**config.mk**
```make
export PLATFORM = asap7
export DESIGN_NAME = rx_paridad
export DESIGN_NICKNAME = d
export VERILOG_FILES = /design/src/rtl/rx_paridad.sv
export SDC_FILE = /design/constraint.sdc
export NUM_CORES = 1
export LEC_CHECK = 0
export BUFFER_PORTS_ARGS = -buffer_cell BUFx2_ASAP7_75t_R
export CAP_MARGIN = 25
export CORE_ASPECT_RATIO = 1.75
export CORE_MARGIN = 1
export CORE_UTILIZATION = 60
export CORNER = BC
export CTS_BUF_LIST = BUFx4_ASAP7_75t_R BUFx8_ASAP7_75t_R
export DETAILED_ROUTE_END_ITERATION = 16
export PLACE_DENSITY = 0.92
export REMOVE_ABC_BUFFERS = 1
export SLEW_MARGIN = 0
export SYNTH_ARGS = -nofsm -noshare
export SYNTH_HDL_FRONTEND = slang
export SYNTH_SLANG_ARGS = --single-unit
```
**constraint.sdc**
```tcl
# times in ps, capacitances in fF
create_clock -name clk -period 290 [get_ports clk]
set_clock_uncertainty 5 [all_clocks]
set_input_delay 14.5 -clock clk [delete_from_list [all_inputs] [get_ports clk]]
set_output_delay 14.5 -clock clk [all_outputs]
set_load 1 [all_outputs]
```
**src/rtl/rx_paridad.sv**
```systemverilog
// Serial receiver: start bit, DATA_W data bits LSB first, parity bit, stop bit.
// rx is sampled only on tick; frame results are registered and flagged by a one-cycle data_valid.
module rx_paridad #(
    parameter int DATA_W = 7
) (
    input  logic              clk,
    input  logic              reset_n,
    input  logic              tick,
    input  logic              rx,
    input  logic              parimpar,
    output logic [DATA_W-1:0] data,
    output logic              paridad,
    output logic              data_valid,
    output logic              error_paridad,
    output logic              error_trama,
    output logic              ocupado
);

    localparam int CW = $clog2(DATA_W + 1);

    typedef enum logic [1:0] {IDLE, DATOS, PARIDAD, STOP} state_t;

    state_t            state, state_next;
    logic [CW-1:0]     count, count_next;
    logic [DATA_W-1:0] shift, shift_next;
    logic              par_rx, par_rx_next;
    logic              frame_done;

    function automatic logic expected_parity(input logic [DATA_W-1:0] word, input logic odd);
        return (^word) ^ odd;
    endfunction

    always_comb begin
        state_next  = state;
        count_next  = count;
        shift_next  = shift;
        par_rx_next = par_rx;
        frame_done  = 1'b0;
        if (tick) begin
            case (state)
                IDLE: begin
                    if (!rx) begin
                        state_next = DATOS;
                        count_next = '0;
                    end
                end
                DATOS: begin
                    // Shifting in from the MSB end leaves the first bit at position 0 after DATA_W ticks.
                    shift_next = {rx, shift[DATA_W-1:1]};
                    count_next = count + CW'(1);
                    if (count == CW'(DATA_W - 1)) begin
                        state_next = PARIDAD;
                    end
                end
                PARIDAD: begin
                    par_rx_next = rx;
                    state_next  = STOP;
                end
                STOP: begin
                    frame_done = 1'b1;
                    state_next = IDLE;
                end
                default: state_next = IDLE;
            endcase
        end
    end

    always_ff @(posedge clk) begin
        if (!reset_n) begin
            state   <= IDLE;
            count   <= '0;
            shift   <= '0;
            par_rx  <= 1'b0;
            ocupado <= 1'b0;
        end else begin
            state   <= state_next;
            count   <= count_next;
            shift   <= shift_next;
            par_rx  <= par_rx_next;
            ocupado <= (state_next != IDLE);
        end
    end

    // Frame results only change on the stop-bit tick; partial frames never touch them.
    always_ff @(posedge clk) begin
        if (!reset_n) begin
            data          <= '0;
            paridad       <= 1'b0;
            data_valid    <= 1'b0;
            error_paridad <= 1'b0;
            error_trama   <= 1'b0;
        end else begin
            data_valid <= 1'b0;
            if (frame_done) begin
                data          <= shift;
                paridad       <= par_rx;
                error_paridad <= (par_rx != expected_parity(shift, parimpar));
                error_trama   <= ~rx;
                data_valid    <= 1'b1;
            end
        end
    end

endmodule

```
**asap7_excerpts/config.mk**
```make
# Some lines of asap7/config.mk
# The design's config.mk overrides what is set with ?=.
export DONT_USE_CELLS          = *x1p*_ASAP7* *xp*_ASAP7*
export DONT_USE_CELLS          += SDF* ICG*
export PLACE_DENSITY ?= 0.60
export MIN_ROUTING_LAYER       ?= M2
export MIN_CLK_ROUTING_LAYER   ?= M4
export MAX_ROUTING_LAYER       ?= M7
```
**asap7_excerpts/tech.lef**
```lef
# Some lines of asap7/lef/asap7_tech_1x_201209.lef
LAYER M2
  TYPE ROUTING ;
  DIRECTION HORIZONTAL ;
  WIDTH 0.018 ;
  PITCH 0.045 0.036 ;
END M2
LAYER M3
  TYPE ROUTING ;
  DIRECTION VERTICAL ;
  PITCH 0.036 ;
  WIDTH 0.018 ;
END M3
LAYER M4
  TYPE ROUTING ;
  DIRECTION HORIZONTAL ;
  PITCH 0.048 ;
  WIDTH 0.024 ;
END M4
LAYER M5
  TYPE ROUTING ;
  DIRECTION VERTICAL ;
  PITCH 0.048 ;
  WIDTH 0.024 ;
END M5
LAYER M6
  TYPE ROUTING ;
  DIRECTION HORIZONTAL ;
  PITCH 0.064 ;
  WIDTH 0.032 ;
END M6
LAYER M7
  TYPE ROUTING ;
  DIRECTION VERTICAL ;
  PITCH 0.064 ;
  WIDTH 0.032 ;
  TYPE ROUTING ;
  DIRECTION VERTICAL ;
END M7
# Some lines of asap7/lef/asap7sc7p5t_28_R_1x_220121a.lef
SITE asap7sc7p5t
  CLASS CORE ;
  SIZE 0.054 BY 0.270 ;
END asap7sc7p5t
```
**asap7_excerpts/setRC.tcl**
```tcl
# Some lines of asap7/setRC.tcl
# kohm/um and fF/um, for estimates until the routed wires are extracted.
set_layer_rc -layer M2 -resistance 4.62311E-02 -capacitance 1.84542E-01
set_layer_rc -layer M3 -resistance 3.63251E-02 -capacitance 1.53955E-01
set_layer_rc -layer M4 -resistance 2.03083E-02 -capacitance 1.89434E-01
set_layer_rc -layer M5 -resistance 1.93005E-02 -capacitance 1.71593E-01
set_layer_rc -layer M6 -resistance 1.18619E-02 -capacitance 1.76146E-01
set_layer_rc -layer M7 -resistance 1.25311E-02 -capacitance 1.47030E-01
set_wire_rc -signal -resistance 3.23151E-02 -capacitance 1.73323E-01
set_wire_rc -clock -resistance 5.13971E-02 -capacitance 1.44549E-01
```
**asap7_excerpts/cells.lib**
```liberty
/* An excerpt, not the whole library; the values are those that the flow read. Cells: for some kinds
   of gate, the type with the most instances after synthesis (run 1). Some cells of the worst setup
   path after synthesis (run 1) are included. Some of that path's arcs have their delay table, in
   full. Of an arc's conditions, only those that set its delay on the path are kept. Further tables
   are examples, with their first few index points only. Units and nominal conditions, the same in
   each file, are given once. Everything else is left out. */
/* asap7/lib/NLDM/asap7sc7p5t_INVBUF_RVT_FF_nldm_220122.lib.gz */
library (asap7sc7p5t_INVBUF_RVT_FF_nldm_211120) {
  delay_model : table_lookup;
  capacitive_load_unit (1,ff);
  leakage_power_unit : "1pW";
  time_unit : "1ps";
  voltage_unit : "1V";
  nom_temperature : 0;
  nom_voltage : 0.77;
  operating_conditions (PVT_0P77V_0C) {
    process : 1;
    temperature : 0;
    voltage : 0.77;
  }
  cell (INVx1_ASAP7_75t_R) {
    area : 0.04374;
    leakage_power () {
      value : 32.6162;
    }
    pin (Y) {
      direction : output;
      function : "!A";
    }
    pin (A) {
      direction : input;
      capacitance : 0.683716;
    }
  }
}
/* asap7/lib/NLDM/asap7sc7p5t_OA_RVT_FF_nldm_211120.lib.gz */
library (asap7sc7p5t_OA_RVT_FF_nldm_211120) {
  lu_table_template (delay_template_7x7_x1) {
    variable_1 : input_net_transition;
    variable_2 : total_output_net_capacitance;
  }
  cell (OA211x2_ASAP7_75t_R) {
    area : 0.11664;
    leakage_power () {
      value : 109.87;
    }
    pin (Y) {
      direction : output;
      function : "(A1 * B * C) + (A2 * B * C)";
      timing () {
        related_pin : "A2";
        timing_sense : positive_unate;
        timing_type : combinational;
        cell_rise (delay_template_7x7_x1) {
          index_1 ("5, 10, 20, 40, 80, 160, 320");
          index_2 ("1.44, 2.88, 5.76, 11.52, 23.04, 46.08, 92.16");
          values ( \
            "18.9111, 21.8162, 26.5838, 34.8816, 50.3888, 80.7696, 141.318", \
            "20.1129, 22.9737, 27.7527, 36.0549, 51.5741, 81.9599, 142.505", \
            "22.9453, 25.7867, 30.5321, 38.8452, 54.363, 84.7548, 145.299", \
            "27.1119, 30.025, 34.8583, 43.2293, 58.7488, 89.155, 149.69", \
            "32.6219, 35.5712, 40.3539, 48.7718, 64.4179, 94.6897, 155.235", \
            "39.4536, 42.5448, 47.4759, 55.8553, 71.3019, 101.83, 162.8", \
            "46.9793, 50.5688, 55.9108, 64.4178, 79.9868, 110.3, 170.976" \
          );
        }
      }
    }
    pin (A1) {
      direction : input;
      capacitance : 0.541166;
    }
    pin (A2) {
      direction : input;
      capacitance : 0.570419;
    }
    pin (B) {
      direction : input;
      capacitance : 0.437017;
    }
    pin (C) {
      direction : input;
      capacitance : 0.447261;
    }
  }
}
/* asap7/lib/NLDM/asap7sc7p5t_SIMPLE_RVT_FF_nldm_211120.lib.gz */
library (asap7sc7p5t_SIMPLE_RVT_FF_nldm_250407) {
  lu_table_template (delay_template_7x7) {
    variable_1 : input_net_transition;
    variable_2 : total_output_net_capacitance;
  }
  cell (NAND2x1_ASAP7_75t_R) {
    area : 0.08748;
    cell_leakage_power : 73.0228;
    leakage_power () {
      value : 73.0228;
    }
    pin (Y) {
      direction : output;
      function : "(!A) + (!B)";
    }
    pin (A) {
      direction : input;
      capacitance : 1.07898;
    }
    pin (B) {
      direction : input;
      capacitance : 1.08055;
    }
  }
  cell (OR3x1_ASAP7_75t_R) {
    area : 0.08748;
    cell_leakage_power : 72.8067;
    leakage_power () {
      value : 72.8067;
    }
    pin (Y) {
      direction : output;
      function : "(A) + (B) + (C)";
    }
    pin (A) {
      direction : input;
      capacitance : 0.653695;
    }
    pin (B) {
      direction : input;
      capacitance : 0.613187;
    }
    pin (C) {
      direction : input;
      capacitance : 0.646268;
    }
  }
  cell (XNOR2x1_ASAP7_75t_R) {
    area : 0.17496;
    pin (Y) {
      direction : output;
      function : "(A * B) + (!A * !B)";
      timing () {
        related_pin : "A";
        timing_sense : positive_unate;
        timing_type : combinational;
        when : "B";
        cell_rise (delay_template_7x7) {
          index_1 ("5, 10, 20, 40, 80, 160, 320");
          index_2 ("0.72, 1.44, 2.88, 5.76, 11.52, 23.04, 46.08");
          values ( \
            "14.2597, 15.7029, 18.1347, 22.3481, 30.1342, 45.3135, 75.551", \
            "15.6553, 17.0891, 19.5272, 23.7605, 31.5682, 46.7552, 76.9985", \
            "18.3108, 19.7479, 22.2074, 26.4776, 34.3019, 49.4964, 79.7535", \
            "22.0157, 23.4673, 25.9802, 30.3167, 38.2569, 53.5025, 83.7534", \
            "27.0161, 28.5435, 31.0956, 35.4713, 43.4078, 58.7253, 89.0215", \
            "33.5399, 35.2194, 37.9439, 42.4602, 50.4566, 65.6274, 95.9847", \
            "42.0291, 43.9514, 47.0191, 51.8375, 59.9364, 75.2421, 105.606" \
          );
        }
      }
    }
    pin (A) {
      direction : input;
      capacitance : 1.68122;
    }
    pin (B) {
      direction : input;
      capacitance : 1.69924;
    }
  }
}
/* asap7/lib/NLDM/asap7sc7p5t_SEQ_RVT_FF_nldm_220123.lib */
library (asap7sc7p5t_SEQ_RVT_FF_nldm_220123) {
  lu_table_template (delay_template_7x7) {
    variable_1 : input_net_transition;
    variable_2 : total_output_net_capacitance;
  }
  power_lut_template (passive_power_template_7x1) {
    variable_1 : input_transition_time;
  }
  cell (DFFHQNx1_ASAP7_75t_R) {
    area : 0.2916;
    leakage_power () {
      value : 150.698;
    }
    pin (QN) {
      direction : output;
      function : "IQN";
      timing () {
        related_pin : "CLK";
        timing_sense : non_unate;
        timing_type : rising_edge;
        cell_rise (delay_template_7x7) {
          index_1 ("5, 10, 20, 40, 80, 160, 320");
          index_2 ("0.72, 1.44, 2.88, 5.76, 11.52, 23.04, 46.08");
          values ( \
            "33.7549, 37.0862, 42.5329, 51.6495, 67.6078, 98.0141, 158.312", \
            "35.3278, 38.6193, 44.0722, 53.2093, 69.1807, 99.5755, 159.863", \
            "37.8917, 41.225, 46.6707, 55.7888, 71.7458, 102.15, 162.447", \
            "41.5975, 44.9369, 50.3807, 59.4977, 75.4545, 105.863, 166.15", \
            "46.4214, 49.7606, 55.2055, 64.3239, 80.2705, 110.691, 170.977", \
            "52.6827, 56.0193, 61.4665, 70.5944, 86.5556, 116.977, 177.287", \
            "60.1412, 63.481, 68.9239, 78.0464, 94.0076, 124.42, 184.711" \
          );
        }
      }
    }
    pin (CLK) {
      direction : input;
      capacitance : 0.52201;
      internal_power () {
        when : "(!D * !QN)";
        fall_power (passive_power_template_7x1) {
          index_1 ("5, 10, 20");
          values ( \
            "0.729938, 0.724046, 0.718802" \
          );
        }
      }
    }
    pin (D) {
      direction : input;
      capacitance : 0.62135;
    }
    ff (IQN,IQNN) {
      clocked_on : "CLK";
      next_state : "!D";
    }
  }
}
```
Word level (Yosys, flattened, before mapping)
Index checks and enable logic that the tools add are counted.
{ "word_totals": {"inputBits": 5, "elab_cells": 35, "ff_bits": 25, "out_inout_bits": 12} }
{ "op_classes": {"n_addsub": 1, "muxes": 9, "n_eq_ne": 6, "reduce_logical": 7, "n_bitwise": 2} }
{ "op_table": {"columns": ["cell", "count"], "rows": [
  ["case mux 2 bit (4 select lines)", 1],
  ["XOR reduction 7 bit", 1],
  ["two-way mux 2 bit", 3],
  ["case mux 3 bit (2 select lines)", 1],
  ["equality test 2 bit (second input constant)", 2],
  ["AND reduction 2 bit", 2],
  ["nonzero test 2 bit", 2],
  ["adder 3 x 1 -> 3 bit (second input constant)", 1],
  ["equality test 3 bit (second input constant)", 1],
  ["two-way mux 1 bit", 3],
  ["two-way mux 3 bit", 1],
  ["AND reduction 3 bit", 1],
  ["equality test 2 x 1 -> 1 bit (second input constant)", 1],
  ["logical NOT 2 bit", 1],
  ["inequality test 2 bit (second input constant)", 1],
  ["inequality test 1 bit", 1],
  ["NOT 1 bit", 1],
  ["bitwise XOR 1 bit", 1]
]} }

Longest topological paths before layout
Gate-level depths: netlist (run 1).
{ "logic_depth": {"depth_word": 5, "depth_mapped": 7, "depth_no_buf": 5} }

Least setup slack after synthesis (run 1)
Ideal clock, no wire load.
{ "synth_path": {"kind": "register to register", "startpoint": "reg par_rx", "endpoint": "reg error_paridad", "path_slack_ps": 129.4, "stages_incl_launch_ff": 6, "period_less_slack_ps": 160.6, "n_path_buf": 0, "t_arrival_ps": 140.4, "setup_ps": 15.2, "required_time_ps": 269.8, "cell_sequence": "DFFHQNx1 -> XNOR2x2 -> XNOR2x1 -> XNOR2x1 -> XNOR2x1 -> OA211x2"} }
{ "synth_between": {"elab_chain_cells": 1} }
{ "synth_lines": {"columns": ["item", "line_no", "source"], "rows": [
  ["start, declared", "26", "logic par_rx, par_rx_next;"],
  ["start signal, assigned", "79", "par_rx <= par_rx_next;"],
  ["inequality test 1 bit", "97", "error_paridad <= (par_rx != expected_parity(shift, parimpar));"],
  ["end signal, assigned", "97", null],
  ["end, declared", "14", "output logic error_paridad,"]
]} }
No other way between the ends.
A chain may end at the register's enable or synchronous reset.

Final worst setup path (run 1)
{ "layout_path": {"startpoint": "reg state[0]", "endpoint": "reg error_trama"} }
{ "layout_between": {"elab_chain_cells": 3} }
{ "layout_lines": {"columns": ["item", "line_no", "source"], "rows": [
  ["start, declared", "23", "state_t state, state_next;"],
  ["start signal, assigned", "76", "state <= state_next;"],
  ["equality test 2 bit", "40", "case (state)"],
  ["two-way mux 1 bit", "40", null],
  ["two-way mux 1 bit", "39", "if (tick) begin"],
  ["end signal, assigned", "98", "error_trama <= ~rx;"],
  ["end, declared", "15", "output logic error_trama,"]
]} }
No other way between the ends.

The excerpt's cells in the synthesized netlist (run 1)
{ "synth_cell_usage": {"columns": ["cell", "count", "area_um2"], "rows": [
  ["DFFHQNx1", 25, 7.290],
  ["INVx1", 22, 0.962],
  ["OA211x2", 19, 2.216],
  ["OR3x1", 13, 1.137],
  ["NAND2x1", 12, 1.050],
  ["XNOR2x1", 3, 0.525],
  ["other types (16)", 32, 3.689],
  ["all cells", 126, 16.869]
]} }

Worst setup path after synthesis (run 1), arc by arc
Ideal clock, no wire load.
{ "synth_path_start": {"kind": "register to register", "launch_clock_arrival_ps": 0.0} }
{ "synth_arcs": {"columns": ["cell", "arc", "edge_in_out", "in_slew_ps", "load_cap_fF", "arc_delay_ps"], "rows": [
  ["DFFHQNx1", "CLK -> QN", "rise -> rise", 0.0, 3.53, 43.1],
  ["XNOR2x2", "A -> Y", "rise -> rise", 29.5, 1.64, 25.6],
  ["XNOR2x1", "A -> Y", "rise -> rise", 9.8, 1.68, 17.4],
  ["XNOR2x1", "B -> Y", "rise -> rise", 16.1, 1.64, 18.1],
  ["XNOR2x1", "A -> Y", "rise -> rise", 16.6, 0.57, 17.1],
  ["OA211x2", "A2 -> Y", "rise -> rise", 12.2, 0.62, 19.1]
]} }
{ "synth_capture": {"t_arrival_ps": 140.4, "required_time_ps": 269.8, "path_slack_ps": 129.4} }

==> results of run 1 <==
[power breakdown]
| part | internal (mW) | total [mW] | switching, mW |
|---|---|---|---|
| registers | 0.134 | 0.137 | 0.00387 |
| clock network | 0.0262 | 0.0659 | 0.0398 |
| logic | 0.0164 | 0.0300 | 0.0135 |
| total | 0.176 | 0.233 | 0.0572 |
[worst max path at each step]
stage                             start                        to  slack (ps)  depth (start not counted)
floorplan           state[0]$_SDFF_PN0_      data[0]$_SDFFE_PN0P_         101                          4
global placement    state[0]$_SDFF_PN0_  error_trama$_SDFFE_PN0P_          92                          3
global route        state[0]$_SDFF_PN0_      data[1]$_SDFFE_PN0P_          82                          3
finish              state[0]$_SDFF_PN0_  error_trama$_SDFFE_PN0P_          88                          3
CTS                 state[0]$_SDFF_PN0_      data[1]$_SDFFE_PN0P_          89                          3
detailed placement  state[0]$_SDFF_PN0_      data[1]$_SDFFE_PN0P_          86                          4
[cell usage after synthesis, drive strengths merged]
| cell type | count | share of area [%] |
|---|---|---|
| AO21 | 1 | 0.52 |
| AOI21 | 2 | 1.4 |
| AND2 | 4 | 2.1 |
| AND3 | 3 | 1.6 |
| OA211 | 19 | 13 |
| OR3 | 13 | 6.7 |
| BUF | 8 | 5.5 |
| XNOR2 | 7 | 6.9 |
| OAI21 | 3 | 2.1 |
| OA21 | 1 | 0.61 |
| NOR2 | 1 | 0.52 |
| AND4 | 1 | 0.61 |
| XOR2 | 2 | 1.9 |
| DFFHQN | 25 | 43 |
| NAND2 | 13 | 7.1 |
| INV | 23 | 6.1 |
[stage by stage]
step,cell area (um2),total power [mW],hold WS [ps],setup WS (ps),cells
detailed placement,18.6,0.171,42.2,85.6,184
global route,19.1,0.238,4.03,81.7,191
global placement,18.6,0.171,41.4,91.5,184
CTS,19.1,0.234,4.22,89.5,191
finish,19.1,0.233,4.36,87.5,191
floorplan,15.9,0.165,8.96,101,118
[cell type report]
class | count | area (um2)
multi-input combinational | 70 | 7.61
fill | 136 | 7.46
sequential | 25 | 7.29
tap | 50 | 1.46
timing repair buffer | 19 | 1.39
inverter | 23 | 1.04
clock buffer | 3 | 0.306
clock inverter | 1 | 0.0583
[metal layers]
layer | global-route usage, % | vias up
M7 | 0 | -
M6 | 0 | 0
M5 | 2.64 | 0
M4 | 1.85 | 15
M3 | 13.7 | 59
M2 | 10.1 | 539
M1 | - | 433
[flip-flops by register name, summed over array words and instances (netlist names)]
name / flops
data: 7
shift: 7
count: 3
state: 2
data_valid: 1
error_paridad: 1
error_trama: 1
ocupado: 1
par_rx: 1
paridad: 1
[logic make-up (layout without fill, tap and decap cells)]
| family | after synthesis | in the layout | share of synthesized area (%) |
|---|---|---|---|
| AOI/OAI and AO/OA | 26 | 26 | 17.7 |
| xor gates and xnor gates | 9 | 9 | 8.82 |
| buffers and inverters | 31 | 46 | 11.7 |
| DFF | 25 | 25 | 43.2 |
| and+or+nand+nor | 35 | 35 | 18.6 |
[repair_timing]
item                      4_1_cts  5_1_grt
hold buffers                    3        0
gates resized for setup         0        0
setup buffers                   0        0
hold endpoints to repair        2        0
[worst reg2reg max path, stage delays in order, from the launching register on]
cell and delay [ps]:
DFFHQNx1 67, INVx1 28, AND3x1 60, OA211x2 36
==> impl_metrics.py, run 1 <==
metrics = {
    "drt": {
        "routed_wl_um": 244,
        "remaining_drc_errors": 0,
        "vias_per_cell": 5.48,
        "top_layer": "M5",
        "first_pass_iters": 2,
        "drt.antenna.violating_nets": 0,
        "wl_per_cell_um": 1.28,
        "vias": 1046,
        "drt_iter0_drc": 10,
        "wl_m3_um": 143,
        "route.m4.wl_um": 17,
        "drt-m2-wl_um": 73,
    },
    "synth": {
        "synth.distinct_cells": 22,
        "syn_avg_cell_area_um2": 0.134,
        "synth_cells": 126,
        "yosysWarningCount": 1,
        "netlist_area_um2": 16.9,
        "ys_ff_latch": 25,
        "yosysSeqAreaShare_pct": 43.2,
    },
    "die": {
        "die_area_um2": 54.2,
        "num_io_pins": 17,
        "initial_core_util_pct": 63.4,
        "core_um2": 26.6,
        "rows": 25,
        "die_height_um": 9.01,
        "die_x_um": 6.01,
    },
    "finish": {
        "final_util_pct": 71.9,
        "drive_gt1_share_pct": 39.0,
        "final_cell_mix": "DFFHQNx1 (25), INVx1 (22), OA211x2 (19), BUFx2 (19), OR3x1 (13)",
        "synthToLayoutAreaGrowth_pct": 13.5,
        "final_nets": 147,
        "layout_commonest_cell": "DFFHQNx1",
        "insertedDiodeCount": 0,
    },
    "critical_path": {
        "worstSetupPathType": "reg -> reg",
        "slowest_delay_ps": 67,
        "r2r_cells": 3,
        "cpMaxStageDelayCell": "DFFHQNx1",
        "arrival_ps": 231,
        "worstPathMaxFanout": 17,
        "crit_required_ps": 318,
        "worstPathCellList": "INVx1 > AND3x1 > OA211x2",
        "startpoint_type": "register",
        "critPathCaptureType": "register",
        "crit_family": "flip-flops",
        "r2r_start": "state[0]$_SDFF_PN0_",
        "reg2reg_slack_ps": 88,
        "crit_buf_inv": 1,
        "rr_endpoint": "error_trama$_SDFFE_PN0P_",
    },
    "global_routing": {
        "grt_pass1_wl_um": 395,
        "grt_max_degree": 25,
        "overflow": 0,
        "first_global_vias": 960,
        "grt_use_total_pct": 5.91,
    },
    "timing": {
        "relSlewSlack_pct": 69.1,
        "hold_viol": 0,
        "period_needed_ps": 202,
        "max_freq_mhz": 4940,
        "rsz0062_at_grt": "no",
        "setup_violations": 0,
        "period_share_pct": 69.8,
        "tns_ps": 0,
        "drv_slew": 0,
        "tightest_slew_ps": 98.7,
    },
    "outcome": {
        "status": "complete, no violations",
    },
    "worst_hold_path": {
        "holdPathEnd": "error_trama$_SDFFE_PN0P_",
        "min_path_type": "in -> reg",
        "hp-start": "rx",
        "hold_path_depth": 3,
    },
    "power": {
        "ir_drop_uv": 3070,
        "powerDensity_mw_per_mm2": 12200,
        "p_leak_nw": 12.2,
    },
    "place": {
        "dp_hpwl_um": 189,
        "gp_congestion": 0.541,
        "io_buffers": 16,
    },
    "cts": {
        "path_clk_slew_ps": 20,
        "h-tree-depth": 1,
        "clk_root_buffer_cell": "BUFx4",
        "cts_num_sinks": 25,
        "numCtsBuffers": 3,
        "tritoncts": "done",
        "ctsLongestPathBuffers": 2,
        "clock_latency_ps": 40,
    },
    "job": {
        "maxCapViolations": 0,
    },
}
(Power assumes the default switching activity.)
==> run 2, diff against run 1 <==
--- a/config.mk
+++ b/config.mk
@@ -5,15 +5,16 @@
 export SDC_FILE = /design/constraint.sdc
 export NUM_CORES = 1
 export LEC_CHECK = 0
+export ABC_AREA = 1
 export BUFFER_PORTS_ARGS = -buffer_cell BUFx2_ASAP7_75t_R
 export CAP_MARGIN = 25
 export CORE_ASPECT_RATIO = 1.75
 export CORE_MARGIN = 1
-export CORE_UTILIZATION = 60
+export CORE_UTILIZATION = 53
 export CORNER = BC
 export CTS_BUF_LIST = BUFx4_ASAP7_75t_R BUFx8_ASAP7_75t_R
 export DETAILED_ROUTE_END_ITERATION = 16
-export PLACE_DENSITY = 0.92
+export PLACE_DENSITY = 0.86
 export REMOVE_ABC_BUFFERS = 1
 export SLEW_MARGIN = 0
 export SYNTH_ARGS = -nofsm -noshare
==> constraint.sdc (replaced) <==
# times in ps, capacitances in fF
create_clock -name clk -period 183 [get_ports clk]
set_clock_uncertainty 5 [all_clocks]
set_input_delay 9.15 -clock clk [delete_from_list [all_inputs] [get_ports clk]]
set_output_delay 9.15 -clock clk [all_outputs]
set_load 1 [all_outputs]
==> run 2 against run 1 <==
  * Sequential share of layout area down 1.5 points
  * Synthesized cell count up 4.8%
  * Combinational power increased by 71%
  * Non-clock buffer count up 1
  * Worst setup slack worse by 70 ps
  * Power is 63% higher
  * First-iteration DRC count fell by 90%
  * Sequential power rose by 58%
  * Critical path type unchanged
  * Critical endpoint is now data[0]$_SDFFE_PN0P_
  * Largest cell class unchanged
==> impl_metrics.py, run 2 <==
metrics = {
    "outcome": {
        "status": "complete, no violations",
    },
    "timing": {
        "tightest_slew_ps": 74.0,
        "setup_violations": 0,
        "hold_viol": 0,
        "period_share_pct": 90.6,
        "drv_slew": 0,
        "rsz0062_at_grt": "no",
        "max_freq_mhz": 6030,
        "relSlewSlack_pct": 76.9,
        "period_needed_ps": 166,
        "tns_ps": 0,
    },
    "cts": {
        "tritoncts": "done",
        "ctsResizeCount": 0,
        "ctsLongestPathBuffers": 2,
        "numCtsBuffers": 3,
        "cts_num_sinks": 25,
        "h-tree-depth": 1,
        "clock_latency_ps": 40,
        "path_clk_slew_ps": 19,
        "clk_root_buffer_cell": "BUFx4",
    },
    "drt": {
        "drt.antenna.violating_nets": 0,
        "vias": 1039,
        "drt_iter0_drc": 1,
        "wl_per_cell_um": 1.21,
        "remaining_drc_errors": 0,
        "vias_per_cell": 5.04,
        "first_pass_iters": 3,
        "routed_wl_um": 249,
    },
    "critical_path": {
        "arrival_ps": 193,
        "crit_required_ps": 211,
        "reg2reg_slack_ps": 17,
        "critPathCaptureType": "register",
        "worstSetupPathType": "reg -> reg",
        "startpoint_type": "register",
        "worstPathMaxFanout": 21,
    },
    "synth": {
        "synth_top_cell_by_area": "DFFHQNx1",
        "yosysMostFrequentCell": "INVx1",
        "synth.area.top_cells": "DFFHQNx1 (43%), OA21x2 (9.7%), OA211x2 (7.6%)",
        "synth.distinct_cells": 24,
        "ys_ff_latch": 25,
        "synth_cells": 132,
        "synthTopCellsByCount": "INVx1 (27), DFFHQNx1 (25), OA21x2 (16)",
        "async_reset_ff_share_pct": 0,
        "synth_flop_cell": "DFFHQNx1",
        "yosysWarningCount": 1,
        "yosysSeqAreaShare_pct": 43.2,
        "yosysTopAreaCellShare_pct": 43.2,
        "syn_avg_cell_area_um2": 0.128,
        "netlist_area_um2": 16.9,
    },
    "global_routing": {
        "grt_use_total_pct": 5.60,
        "grt_pass1_wl_um": 419,
        "grt_max_degree": 22,
        "first_global_vias": 1057,
        "overflow": 0,
    },
    "die": {
        "die_height_um": 9.46,
        "die_area_um2": 59.3,
        "initial_core_util_pct": 54.9,
        "core_um2": 30.7,
        "die_x_um": 6.26,
        "num_io_pins": 17,
        "rows": 27,
    },
    "power": {
        "fin_total_pwr_uw": 381,
        "p_leak_nw": 12.5,
        "powerDensity_mw_per_mm2": 19100,
        "ir_drop_uv": 4920,
    },
    "finish": {
        "fillers": 161,
        "final-instance-count-excl-fill": 206,
        "multi_input_area_um2": 7.64,
        "fin_area_um2": 19.9,
        "reg_top3": "data x7, shift x7, count x3",
        "insertedDiodeCount": 0,
        "final_nets": 158,
        "regArea_um2": 7.29,
        "drive_gt1_share_pct": 46.7,
        "final_cell_mix": "INVx1 (27), DFFHQNx1 (25), BUFx2 (20), OA21x2 (16), NAND2x1 (13)",
        "synthToLayoutAreaGrowth_pct": 18.2,
        "layout_commonest_cell": "INVx1",
    },
    "place": {
        "dp.cells": 198,
        "dp_hpwl_um": 203,
        "gp_congestion": 0.508,
        "post_dp_cell_area_um2": 19.2,
        "io_buffers": 16,
    },
    "job": {
        "maxCapViolations": 0,
    },
    "worst_hold_path": {
        "min_path_type": "in -> reg",
    },
}
[run 2: final timing paths]
check                                   from                    endpoint  cells after the start
hold / removal                            rx         state[0]$_SDFF_PN0_                      4
hold reg to reg   error_paridad$_SDFFE_PN0P_  error_paridad$_SDFFE_PN0P_                      2
setup reg to reg         state[0]$_SDFF_PN0_        data[0]$_SDFFE_PN0P_                      3
setup / recovery         state[0]$_SDFF_PN0_        data[0]$_SDFFE_PN0P_                      3
[run 2: metal layers]
metal | vias up | part of all wire (%) | routed length [um] | global-route usage, %
M1 | 448 | - | - | -
M2 | 543 | 33 | 83 | 9.53
M3 | 34 | 58 | 144 | 13.2
M4 | 14 | 4.0 | 10 | 1.38
M5 | 0 | 4.0 | 10 | 2.40
M6 | 0 | 0 | 0 | 0
M7 | - | 0 | 0 | 0
[run 2: power by group]
| part | internal, mW | switching (mW) |
|---|---|---|
| Combinational | 0.0265 | 0.0247 |
| Sequential | 0.212 | 0.00530 |
| Clock | 0.0525 | 0.0603 |
[run 2: final cells by class]
cell class	instances	share of cell area, %
Multi-Input combinational cell	70	38.3
Sequential cell	25	36.5
Inverter	33	7.89
Tap cell	54	7.89
Timing Repair Buffer	20	7.31
Clock buffer	4	2.05
[run 2: repair_timing]
| action | CTS | global route |
|---|---|---|
| setup buffers | 0 | 0 |
| hold buffers | 4 | 0 |
| endpoints found under the hold margin | 5 | 0 |
[run 2: critical path: stages (launching register included)]
cell,delay [ps]
DFFHQNx1,59
NOR2x2,21
NAND2x2,36
OA211x2,30
[run 2: logic make-up (layout without fill, tap and decap cells)]
group / after synthesis / after routing / synth area share (%)
buffers and inverters: 37 / 57 / 11.5
AND/OR/NAND/NOR: 28 / 28 / 15.8
flip-flops: 25 / 25 / 43.2
AO/OA/AOI/OAI: 35 / 35 / 22.6
XOR/XNOR: 7 / 7 / 6.83
[run 2: through the flow]
step           hold slack, ps  worst slack (ps)  util, %
2_1_floorplan            6.30              25.7        -
3_3_place_gp             23.5              19.4     62.7
3_5_place_dp             24.2              16.8     62.7
4_1_cts                  3.56              21.3     65.0
5_1_grt                  3.71              15.1     65.0
6_report                 3.97              17.3     65.0
==> run 3, diff against run 2 <==
--- a/config.mk
+++ b/config.mk
@@ -14,7 +14,7 @@
 export CORNER = BC
 export CTS_BUF_LIST = BUFx4_ASAP7_75t_R BUFx8_ASAP7_75t_R
 export DETAILED_ROUTE_END_ITERATION = 16
-export PLACE_DENSITY = 0.86
+export PLACE_DENSITY = 0.88
 export REMOVE_ABC_BUFFERS = 1
 export SLEW_MARGIN = 0
 export SYNTH_ARGS = -nofsm -noshare
==> run 3 against run 2 <==
  * Combinational power about the same
  * Sequential share of layout area is the same
  * Via count is 2.2% higher
  * Sequential power about the same
  * Utilization did not move
  * Hold slack improved by 0.67 ps
  * Non-clock buffer count unchanged
  * Critical path depth increased by 1
  * Clock-buffer cell count unchanged
  * Final area did not move
  * Critical path type unchanged
  * Largest cell class unchanged
  * Largest power group unchanged
==> impl_metrics.py, run 3 (synthesis results as in run 2) <==
metrics = {
    "drt": {
        "drt_iter0_drc": 8,
        "wl_per_cell_um": 1.22,
        "remaining_drc_errors": 0,
        "drt.antenna.violating_nets": 0,
        "vias_per_cell": 5.16,
        "vias": 1062,
        "routed_wl_um": 251,
        "first_pass_iters": 2,
    },
    "critical_path": {
        "r2r_start": "state[0]$_SDFF_PN0_",
        "worstPathCellList": "NOR2x2 > NAND2x2 > NAND2x1 > OA211x2",
        "arrival_ps": 198,
        "worstPathMaxFanout": 21,
        "cp.depth": 4,
        "crit_required_ps": 217,
        "startpoint_type": "register",
        "crit_buf_inv": 0,
        "crit_family": "simple AND/OR/NAND/NOR gates",
        "rr_endpoint": "data[2]$_SDFFE_PN0P_",
        "reg2reg_slack_ps": 19,
        "cpMaxStageDelayCell": "DFFHQNx1",
        "r2r_cells": 4,
        "worstSetupPathType": "reg -> reg",
        "slowest_delay_ps": 59,
        "critPathCaptureType": "register",
    },
    "power": {
        "clkPwrFrac_pct": 29.7,
        "powerDensity_mw_per_mm2": 19100,
        "switching_share_pct": 23.8,
        "ir_drop_uv": 5670,
        "p_comb_share_pct": 13.4,
        "fin_total_pwr_uw": 382,
        "p_leak_nw": 12.5,
        "p_switching_uw": 90.7,
        "p_int_uw": 291,
        "p_seq_share_pct": 56.9,
    },
    "finish": {
        "multi_input_area_um2": 7.64,
        "fin_area_um2": 19.9,
        "final_cell_mix": "INVx1 (27), DFFHQNx1 (25), BUFx2 (20), OA21x2 (16), NAND2x1 (13)",
        "insertedDiodeCount": 0,
        "fillers": 166,
        "final_nets": 158,
        "drive_gt1_share_pct": 46.7,
        "regArea_um2": 7.29,
        "layout_commonest_cell": "INVx1",
        "reg_top3": "data x7, shift x7, count x3",
        "synthToLayoutAreaGrowth_pct": 18.2,
    },
    "global_routing": {
        "grt_use_total_pct": 5.64,
        "first_global_vias": 1051,
        "grt_pass1_wl_um": 411,
        "grt_max_degree": 22,
        "overflow": 0,
    },
    "die": {
        "rows": 27,
        "initial_core_util_pct": 54.9,
        "num_io_pins": 17,
        "die_x_um": 6.26,
        "die_height_um": 9.46,
        "core_um2": 30.7,
        "die_area_um2": 59.3,
    },
    "timing": {
        "relSlewSlack_pct": 77.3,
        "rsz0062_at_grt": "no",
        "setup_violations": 0,
        "hold_viol": 0,
        "tns_ps": 0,
        "tightest_slew_ps": 72.5,
        "max_freq_mhz": 6100,
        "period_share_pct": 89.6,
        "drv_slew": 0,
        "period_needed_ps": 164,
    },
    "place": {
        "post_dp_cell_area_um2": 19.2,
        "dp_hpwl_um": 192,
        "io_buffers": 16,
        "gp_congestion": 0.519,
    },
    "job": {
        "maxCapViolations": 0,
    },
    "cts": {
        "h-tree-depth": 1,
        "clk_root_buffer_cell": "BUFx4",
        "numCtsBuffers": 3,
        "ctsLongestPathBuffers": 2,
        "clock_latency_ps": 40,
        "tritoncts": "done",
        "cts_num_sinks": 25,
        "path_clk_slew_ps": 19,
        "cts_setup_buffers": 0,
        "cts_hold_buffers": 4,
        "ctsResizeCount": 0,
    },
    "worst_hold_path": {
        "min_path_type": "in -> reg",
        "holdPathEnd": "shift[6]$_SDFFE_PN0P_",
        "hold_path_depth": 4,
        "hp-start": "rx",
    },
    "outcome": {
        "status": "complete, no violations",
    },
}
## run 3: cell counts in the layout (fill, tap and decap cells not counted)
No cell type changed its count.
## run 3: metal layers
layer	track usage [%]	routed length, um	vias up
M3	12.8	142	39
M6	0	0	0
M2	9.76	85	562
M4	1.68	12	13
M7	0	0	-
M1	-	-	448
M5	2.76	11	0
## run 3: layout make-up
type	instances	area share, %
timing repair buffer	20	7.31
tap	54	7.89
inverter	33	7.89
multi-input combinational	70	38.3
clock buffer	4	2.05
sequential	25	36.5
## run 3: power by group through the flow
stage                     clock network (mW)  logic (mW)  registers [mW]
after global routing                   0.120      0.0532           0.217
after detailed placement                   0      0.0493           0.225
after CTS                              0.114      0.0512           0.217
final                                  0.113      0.0510           0.217
after global placement                     0      0.0486           0.225
after floorplan                            0      0.0413           0.225
## run 3: stage by stage
step	setup WS, ps	cells	hold WS, ps	utilization, %
after floorplan	25.7	128	6.30	-
after global placement	19.4	198	24.2	62.7
after detailed placement	15.8	198	24.2	62.7
after CTS	19.5	206	4.46	65.0
after global routing	14.7	206	4.54	65.0
final	19.1	206	4.64	65.0
## run 3: how the worst max path moves through the flow
| stage | from | endpoint | slack [ps] |
|---|---|---|---|
| finish | state[0]$_SDFF_PN0_ | data[2]$_SDFFE_PN0P_ | 19 |
| global route | state[0]$_SDFF_PN0_ | data[2]$_SDFFE_PN0P_ | 15 |
| CTS | state[0]$_SDFF_PN0_ | data[1]$_SDFFE_PN0P_ | 20 |
| detailed placement | state[0]$_SDFF_PN0_ | data[1]$_SDFFE_PN0P_ | 16 |
| global placement | state[0]$_SDFF_PN0_ | paridad$_SDFFE_PN0P_ | 19 |
| floorplan | state[0]$_SDFF_PN0_ | data[0]$_SDFFE_PN0P_ | 26 |
## run 3: worst min-delay path, stage by stage
cell	delay, ps
BUFx2	10
BUFx2	14
BUFx2	13
OA21x2	16
